==> src/rtl/aes_block_shift_reg.sv <==
// aes_block_shift_reg
//
// WIDTH x DEPTH shift-register buffer that gathers a serial element stream
// into one parallel block (AES state assembly). With AES_SHIFT_REG_DRAIN_EN
// defined, it can also take a parallel block and serialise it back out.
//
// Optional feature macro: AES_SHIFT_REG_DRAIN_EN (parallel load + drain path).
//
// Ports:
//   clk, rst          rising-edge clock, asynchronous active-high reset
//   flush             synchronous clear of contents, count and state
//   s_valid/s_ready   serial input handshake, element on s_data
//   p_valid/p_ready   parallel block output handshake, block on p_data
//   l_valid/l_ready   parallel load handshake, block on l_data
//   d_valid/d_ready   serial drain handshake, element on d_data
//   count             number of elements currently held
//
// Block packing: element i lives at [i*WIDTH +: WIDTH]; element 0 is the
// oldest serial element and the next one to be drained.
module aes_block_shift_reg #(
  parameter int WIDTH = 8,
  parameter int DEPTH = 16
) (
  input  logic                       clk,
  input  logic                       rst,
  input  logic                       flush,
  input  logic                       s_valid,
  output logic                       s_ready,
  input  logic [WIDTH-1:0]           s_data,
  output logic                       p_valid,
  input  logic                       p_ready,
  output logic [WIDTH*DEPTH-1:0]     p_data,
  input  logic                       l_valid,
  output logic                       l_ready,
  input  logic [WIDTH*DEPTH-1:0]     l_data,
  output logic                       d_valid,
  input  logic                       d_ready,
  output logic [WIDTH-1:0]           d_data,
  output logic [$clog2(DEPTH+1)-1:0] count
);

  localparam int CW = $clog2(DEPTH+1);

  typedef enum logic [1:0] {
    ST_FILL  = 2'd0,
    ST_FULL  = 2'd1,
    ST_DRAIN = 2'd2
  } state_t;

  state_t           state_q, state_d;
  logic [CW-1:0]    count_q, count_d;
  logic [WIDTH-1:0] regs_q [DEPTH];
  logic [WIDTH-1:0] regs_d [DEPTH];

  logic in_fill, empty;
  logic s_acc, l_acc, p_acc, d_acc;

  assign in_fill = (state_q == ST_FILL);
  assign empty   = (count_q == '0);

  // Handshake outputs are suppressed outright during reset or flush so no
  // transfer can be claimed in a cycle whose result is about to be discarded.
`ifdef AES_SHIFT_REG_DRAIN_EN
  assign s_ready = !rst && !flush && in_fill && !(empty && l_valid);
  assign l_ready = !rst && !flush && in_fill && empty;
  assign d_valid = !rst && !flush && (state_q == ST_DRAIN);
  assign d_data  = regs_q[0];
`else
  assign s_ready = !rst && !flush && in_fill;
  assign l_ready = 1'b0;
  assign d_valid = 1'b0;
  assign d_data  = '0;
  // Load/drain inputs have no function in this build.
  logic unused_drain_inputs;
  assign unused_drain_inputs = ^{l_valid, l_data, d_ready};
`endif
  assign p_valid = !rst && !flush && (state_q == ST_FULL);
  assign count   = count_q;

  assign s_acc = s_valid && s_ready;
  assign l_acc = l_valid && l_ready;
  assign p_acc = p_valid && p_ready;
  assign d_acc = d_valid && d_ready;

  always_comb begin
    p_data = '0;
    for (int i = 0; i < DEPTH; i++) begin
      p_data[i*WIDTH +: WIDTH] = regs_q[i];
    end
  end

  always_comb begin
    state_d = state_q;
    count_d = count_q;
    for (int i = 0; i < DEPTH; i++) begin
      regs_d[i] = regs_q[i];
    end

    if (flush) begin
      state_d = ST_FILL;
      count_d = '0;
      for (int i = 0; i < DEPTH; i++) begin
        regs_d[i] = '0;
      end
    end else begin
      case (state_q)
        ST_FILL: begin
          if (l_acc) begin
            // l_ready is only high at count 0, so a load always wins over a
            // simultaneous serial offer.
            for (int i = 0; i < DEPTH; i++) begin
              regs_d[i] = l_data[i*WIDTH +: WIDTH];
            end
            count_d = CW'(DEPTH);
            state_d = ST_DRAIN;
          end else if (s_acc) begin
            // New element enters at the top; after DEPTH accepts the first
            // element received has reached reg[0].
            for (int i = 0; i < DEPTH-1; i++) begin
              regs_d[i] = regs_q[i+1];
            end
            regs_d[DEPTH-1] = s_data;
            count_d = count_q + CW'(1);
            if (count_q == CW'(DEPTH-1)) begin
              state_d = ST_FULL;
            end
          end
        end
        ST_FULL: begin
          // Contents are kept after hand-off; only the occupancy restarts.
          if (p_acc) begin
            count_d = '0;
            state_d = ST_FILL;
          end
        end
        ST_DRAIN: begin
          if (d_acc) begin
            for (int i = 0; i < DEPTH-1; i++) begin
              regs_d[i] = regs_q[i+1];
            end
            regs_d[DEPTH-1] = '0;
            count_d = count_q - CW'(1);
            if (count_q == CW'(1)) begin
              state_d = ST_FILL;
            end
          end
        end
        default: begin
          state_d = ST_FILL;
          count_d = '0;
        end
      endcase
    end
  end

  always_ff @(posedge clk or posedge rst) begin
    if (rst) begin
      state_q <= ST_FILL;
      count_q <= '0;
      for (int i = 0; i < DEPTH; i++) begin
        regs_q[i] <= '0;
      end
    end else begin
      state_q <= state_d;
      count_q <= count_d;
      for (int i = 0; i < DEPTH; i++) begin
        regs_q[i] <= regs_d[i];
      end
    end
  end

endmodule

==> config.mk <==
export PLATFORM = asap7
export DESIGN_NAME = aes_block_shift_reg
export DESIGN_NICKNAME = d
export VERILOG_FILES = /design/src/rtl/aes_block_shift_reg.sv
export SDC_FILE = /design/constraint.sdc
export NUM_CORES = 1
export LEC_CHECK = 0
export ABC_AREA = 0
export BUFFER_PORTS_ARGS = -buffer_cell BUFx2_ASAP7_75t_R
export CAP_MARGIN = 20
export CORE_MARGIN = 0.75
export CORE_UTILIZATION = 54
export CORNER = TC
export DETAILED_ROUTE_END_ITERATION = 7
export PLACE_DENSITY = 0.95
export SLEW_MARGIN = 25
export SYNTH_ARGS = -nofsm -noshare
export SYNTH_HDL_FRONTEND = slang
export SYNTH_SLANG_ARGS = --single-unit
==> constraint.sdc <==
# times in ps, capacitances in fF
create_clock -name clk -period 1575 [get_ports clk]
set_input_delay 315 -clock clk [delete_from_list [all_inputs] [get_ports clk]]
set_output_delay 315 -clock clk [all_outputs]
set_load 3 [all_outputs]
; ---- After elaboration in Yosys (flattened, before gate mapping)
; Index checks and enable logic that the tools add are counted.
[word_totals]
in_bits = 143
register_bits = 135
[op_classes]
n_addsub = 1
reduce_logical = 13
muxes = 12
eq_ne = 7
[ops]
columns = operator, n
row1 = 128-bit two-way mux, 3
row2 = 5-bit two-way mux, 3
row3 = 5-bit one-hot mux with 3 select lines, 1
row4 = 2-bit two-way mux, 4
row5 = 3-bit by 2-bit != test with 1-bit output (second input constant), 2
row6 = 2-bit one-hot mux with 3 select lines, 1
row7 = 5-bit by 1-bit adder with 5-bit output (second input constant), 1
row8 = 5-bit by 4-bit == test with 1-bit output (second input constant), 1
row9 = 1-bit logical AND, 5
row10 = 4-bit AND reduction, 1
row11 = 2-bit nonzero test, 2
row12 = 3-bit != test (second input constant), 1
row13 = 3-bit AND reduction, 1
row14 = 2-bit by 1-bit == test with 1-bit output (second input constant), 1
row15 = 2-bit == test (second input constant), 1
row16 = 1-bit zero test, 2
row17 = 2-bit zero test, 1
row18 = 2-bit != test (second input constant), 1
row19 = 2-bit AND reduction, 1

; ---- Depth between registers and ports, before layout
; Gate-level depths: netlist of run 1.
[logic_depth]
ltp_word = 7
ltp_mapped = 7
depth_no_buf = 4

; ---- Least setup slack after synthesis of run 1
; OpenSTA, ideal clock, no wires.
[synth_path]
path_kind = input to output
start = in rst
end = out s_ready
path_stages = 3
n_path_buf = 1
slack_ps = 422.9
arrival_ps = 837.1
t_required_ps = 1260.0
cell_sequence = BUFx3 INVx1 AND3x1
[synth_via]
elab_chain_cells = 3
[synth_rtl]
columns = element, line
row1 = from (decl), 25  ; input logic rst,
row2 = 1-bit zero test (no line), n/a
row3 = 1-bit logical AND (2 in series), 69  ; assign s_ready = !rst && !flush && in_fill;
row4 = to (decl), 28  ; output logic s_ready,
; No other way between the ends.

; ---- Final worst setup path of run 1
; Same ends and word-level chain as after synthesis.

==> results of run 1 <==
[registers in the layout, indices dropped and copies added (netlist names)]
name     cells
count        5
p_data     128
state_q      1
[power breakdown]
part | switching [mW] | internal (mW) | leakage (nW) | total [mW]
registers | 0.00363 | 0.0678 | 19.8 | 0.0715
clock network | 0.0385 | 0.0648 | 7.66 | 0.103
logic | 0.0215 | 0.0141 | 53.9 | 0.0356
[layer usage]
metal  global-route usage (%)  vias up
M1                          -     2329
M2                      24.60     3531
M3                      20.35      510
M4                      5.719       76
M5                      2.552        0
M6                          0        0
M7                          0        -
[worst paths after layout]
check / start / to / depth (start not counted)
setup / recovery: rst / s_ready / 4
hold / removal: count[4]$_DFFE_PP0P_ / count[4]$_DFFE_PP0P_ / 1
setup reg to reg: state_q[0]$_DFFE_PP0P_ / p_data[13]$_DFFE_PP0P_ / 5
hold reg to reg: count[4]$_DFFE_PP0P_ / count[4]$_DFFE_PP0P_ / 1
max in group asynchronous: rst / p_data[37]$_DFFE_PP0P_ / 3
min in group asynchronous: rst / count[0]$_DFFE_PP0P_ / 2
[layout make-up]
type                       count  area share [%]
sequential                   134           45.03
tap                           94           2.430
clock buffer                  28           4.433
tie                          144           5.584
timing repair buffer         155           10.97
inverter                     138           5.416
clock inverter                 4          0.3102
multi-input combinational    287           25.82
[metrics by stage]
stage                     std cells  hold WS [ps]
after global placement          948         69.21
after floorplan                 757         66.56
after detailed placement        948         68.85
after global routing            984         74.01
final                           984         72.60
after CTS                       980         70.14
[critical path, cell delays in order]
cell and delay, ps:
BUFx2 27, INVx4 67, AND3x1 45, BUFx2 26
[cells by family (layout without fill, tap and decap cells)]
kind of cell | after synthesis | after routing | share of synthesized area [%]
buf+inv | 192 | 325 | 12.08
flops | 134 | 134 | 55.82
simple gates | 144 | 144 | 13.91
compound gates | 143 | 143 | 18.10
other cells | 2 | 144 | 0.09612
[synth_stat cells]
| cell type | number | area share [%] |
|---|---|---|
| INVx2 | 1 | 0.064 |
| NAND2x1 | 128 | 12 |
| TIELOx1 | 1 | 0.048 |
| NOR2x1 | 3 | 0.29 |
| AND4x1 | 1 | 0.11 |
| OR2x2 | 2 | 0.19 |
| AO21x1 | 5 | 0.48 |
| AND2x2 | 2 | 0.19 |
| DFFASRHQNx1 | 134 | 56 |
| AOI21x1 | 3 | 0.38 |
| BUFx3 | 14 | 1.3 |
| BUFx4f | 8 | 1.0 |
| BUFx12f | 2 | 0.58 |
| OR4x1 | 1 | 0.11 |
| BUFx6f | 1 | 0.16 |
| OR3x1 | 5 | 0.48 |
| OA211x2 | 131 | 17 |
| AND3x1 | 1 | 0.096 |
| TIEHIx1 | 1 | 0.048 |
| BUFx2 | 29 | 2.3 |
| INVx1 | 137 | 6.6 |
| AND5x1 | 1 | 0.13 |
| OA21x2 | 4 | 0.45 |
==> impl_metrics.tcl, run 1 <==
set metrics [dict create \
    status "complete, but fails checks" \
    violations "slew limit" \
    io_pins 288 \
    grt_pass1_vias 5905 \
    place_area_um2 106.3 \
    design_area_um2 112.8 \
    synth_area_um2 91.01 \
    hold_viol 0 \
    final_max_slew_viol_count 121 \
    timing.final.crit_share_pct 50.98 \
    final_common_cell "BUFx2" \
    nets 1020 \
    required_ps 1260 \
    setup_violations 0 \
    cp.arrival_ps 488 \
    drc_errors 0 \
    p_leak_nw 81.41 \
    antenna_left 0 \
    cp-start-kind "primary input" \
    io_buffers 147 \
    track_usage_pct 10.72 \
    wl_m2_um 589 \
    ff2ff_setup_slack_ps 1117 \
    dr.pass1.iters 4 \
    ctsHoldBuffers 0 \
    power_mw 0.2104 \
    fmax_mhz 1245 \
    finalWorstSetupSlack_ps 772.1 \
    yosysSeqAreaShare_pct 55.82 \
    rsz0062_at_grt "false" \
    topRoutingLayerUsed "M5" \
    slew_headroom_pct -16.41 \
    post_cts_resized 0 \
    tightest_slew_ps 372.5 \
    clk_pin_slew_ps 15 \
    postCtsSetupRepairBufs 0 \
    n_fill_cell 754 \
    max-cap-violations 0 \
    num_rows 47 \
    cts_sinks 134 \
    drt_wl_total_um 1810 \
    area_growth_pct 23.95 \
    critical_path_class "primary input to output pin" \
    dp_hpwl_um 1219 \
    grt_overflow 0 \
    via_per_inst 6.551 \
    ys_ff_latch 134 \
    multi_input_area_um2 29.13 \
    synth.distinct_cells 23 \
    period_needed_ps 802.9 \
    cts_tree "built" \
    layout_common_cells "151 x BUFx2, 135 x INVx1, 134 x DFFASRHQNx1, 134 x TIEHIx1, 131 x OA211x2" \
    core_area_um2 164.5 \
    grt_max_degree 168 \
    clock_skew_ps 5.666 \
    die_area_um2 209.7 \
    critPathCaptureType "output pin" \
    cts_htree_levels 4 \
    drive_above_1_share_pct 36.97 \
    dr_wl_m3_um 876 \
    crit_fanout 81 \
    diodes 0 \
    pre_cts_ws_ps 764.6 \
    grt_pass1_wl_um 2901 \
    power_density_nw_per_um2 1865 \
    wire_per_inst_um 1.839 \
    synthCells 615 \
    tns_ps 0 \
    die_h_um 14.48 \
    vdd_ir_drop_max_uv 750.6 \
    place.gp.congestion 0.5559 \
    die_w_um 14.48 \
    clk_path_buf_depth 2 \
    vias 6446 \
    wl_m4_um 300 \
    ys_warn_count 1 \
    synth.avg_cell_area_um2 0.1480 \
    clk_latency_ps 83 \
    numCtsBuffers 17 \
    ff_latch_area_um2 50.80 \
    start_util_pct 55.34 \
    drt_iter0_drc 267 \
    hp-class "register to register" \
    cts_root_buf "BUFx4" \
    utilization_pct 68.59 \
]
Power figures use the tool's default switching activity.
==> run 2, diff against run 1 <==
CORE_UTILIZATION = 50   (was 54)
PLACE_DENSITY = 0.91   (was 0.95)
clock period = 830 ps   (was 1575 ps; I/O delays follow)
==> impl_metrics.tcl, run 2 (synthesis gave the netlist of run 1 again) <==
set metrics [dict create \
    holdWs_ps 73.69 \
    tightest_slew_ps 340.1 \
    wire_per_inst_um 1.809 \
    fin_cells 984 \
    p_leak_nw 78.29 \
    critPathCaptureType "output pin" \
    postCtsSetupRepairBufs 0 \
    drt_wl_total_um 1780 \
    swShare_pct 35.16 \
    cp-start-kind "primary input" \
    via_per_inst 6.438 \
    clkPwrFrac_pct 47.5 \
    status "complete, but fails checks" \
    violations "slew limit" \
    hp-start "count[4]$_DFFE_PP0P_" \
    cts_tree "built" \
    power_density_nw_per_um2 3431 \
    min_to "count[4]$_DFFE_PP0P_" \
    drive_above_1_share_pct 36.68 \
    io_pins 288 \
    vdd_ir_drop_max_uv 1429 \
    final_common_cell "BUFx2" \
    layout_common_cells "147 x BUFx2, 135 x INVx1, 134 x DFFASRHQNx1, 134 x TIEHIx1, 131 x OA211x2" \
    final_max_slew_viol_count 68 \
    power_mw 0.3833 \
    grt_pass1_vias 5772 \
    num_rows 49 \
    tns_ps 0 \
    placed_cells 952 \
    dr.pass1.iters 4 \
    critical_path_class "primary input to output pin" \
    grt_pass1_wl_um 2858 \
    clock_skew_ps 6.116 \
    numCtsBuffers 17 \
    clk_path_buf_depth 2 \
    pwr-share-seq_pct 35.3 \
    die_w_um 14.99 \
    period_needed_ps 506.2 \
    die_area_um2 224.7 \
    grt_max_degree 150 \
    antenna_left 0 \
    whs_path_depth 1 \
    die_h_um 14.99 \
    clk_latency_ps 83 \
    rsz0062_at_grt "false" \
    reg2reg_to "p_data[20]$_DFFE_PP0P_" \
    start_util_pct 51.16 \
    io_buffers 147 \
    post_cts_resized 0 \
    cts_htree_levels 4 \
    r2r_start "state_q[0]$_DFFE_PP0P_" \
    required_ps 664 \
    track_usage_pct 9.726 \
    hp-class "register to register" \
    timing.final.crit_share_pct 60.99 \
    ctsHoldBuffers 0 \
    ff2ff_setup_slack_ps 346 \
    crit_fanout 74 \
    place.gp.congestion 0.5585 \
    cts_sinks 134 \
    hold_viol 0 \
    vias 6335 \
    diodes 0 \
    cp.arrival_ps 340 \
    largest_reg_flops 128 \
    nets 1016 \
    internal-power_mw 0.2485 \
    pwr-share-comb_pct 17.2 \
    core_area_um2 177.9 \
    drc_errors 0 \
    area_growth_pct 22.75 \
    switchingPower_mw 0.1348 \
    setup_violations 0 \
    r2r_cells 5 \
    dp_hpwl_um 1223 \
    utilization_pct 62.80 \
    cts_root_buf "BUFx4" \
    max-cap-violations 0 \
    grt_overflow 0 \
    drt_iter0_drc 322 \
    fmax_mhz 1975 \
    slew_headroom_pct -6.271 \
    clk_pin_slew_ps 16 \
]
## run 2: per-layer routing
layer / up-vias / global-route usage [%] / wire length [um] / part of all wire, %
M1: 2321 / - / - / -
M5: 0 / 2.397 / 44 / 2.5
M2: 3472 / 23.03 / 591 / 33
M6: 0 / 0 / 0 / 0
M3: 474 / 17.95 / 843 / 47
M4: 68 / 4.841 / 301 / 17
M7: - / 0 / 0 / 0
## run 2: stage by stage
| step | area [um^2] | setup WS (ps) |
|---|---|---|
| floorplan | 97.23 | 199.6 |
| global placement | 106.4 | 324.6 |
| detailed placement | 106.4 | 322.8 |
| CTS | 111.7 | 322.0 |
| global route | 111.7 | 315.8 |
| finish | 111.7 | 323.8 |
## run 2: power groups by stage
stage	sequential [mW]	clock [mW]	combinational (mW)
6_report	0.135	0.182	0.0658
2_1_floorplan	0.137	0	0.0518
4_1_cts	0.135	0.184	0.0649
5_1_grt	0.136	0.190	0.0690
3_3_place_gp	0.138	0	0.0640
3_5_place_dp	0.138	0	0.0646
## run 2: area by class of cell
| class | count | area (um^2) |
|---|---|---|
| fill | 883 | 66.18 |
| sequential | 134 | 50.80 |
| multi-input combinational | 287 | 29.13 |
| timing repair buffer | 151 | 11.24 |
| tie | 144 | 6.299 |
| inverter | 138 | 6.109 |
| clock buffer | 17 | 3.368 |
| tap | 98 | 2.858 |
| clock inverter | 15 | 1.910 |
## run 2: how the worst max path moves through the flow
stage                     from      end  slack [ps]  depth (start not counted)
after global routing       rst  s_ready         316                          4
after CTS                  rst  s_ready         322                          4
after global placement     rst  s_ready         325                          4
final                      rst  s_ready         324                          4
after floorplan            rst  s_ready         200                          3
after detailed placement   rst  s_ready         323                          4
## run 2: worst max-delay path, stage by stage
cell and delay (ps):
BUFx2 28, INVx4 72, AND3x1 43, BUFx2 26
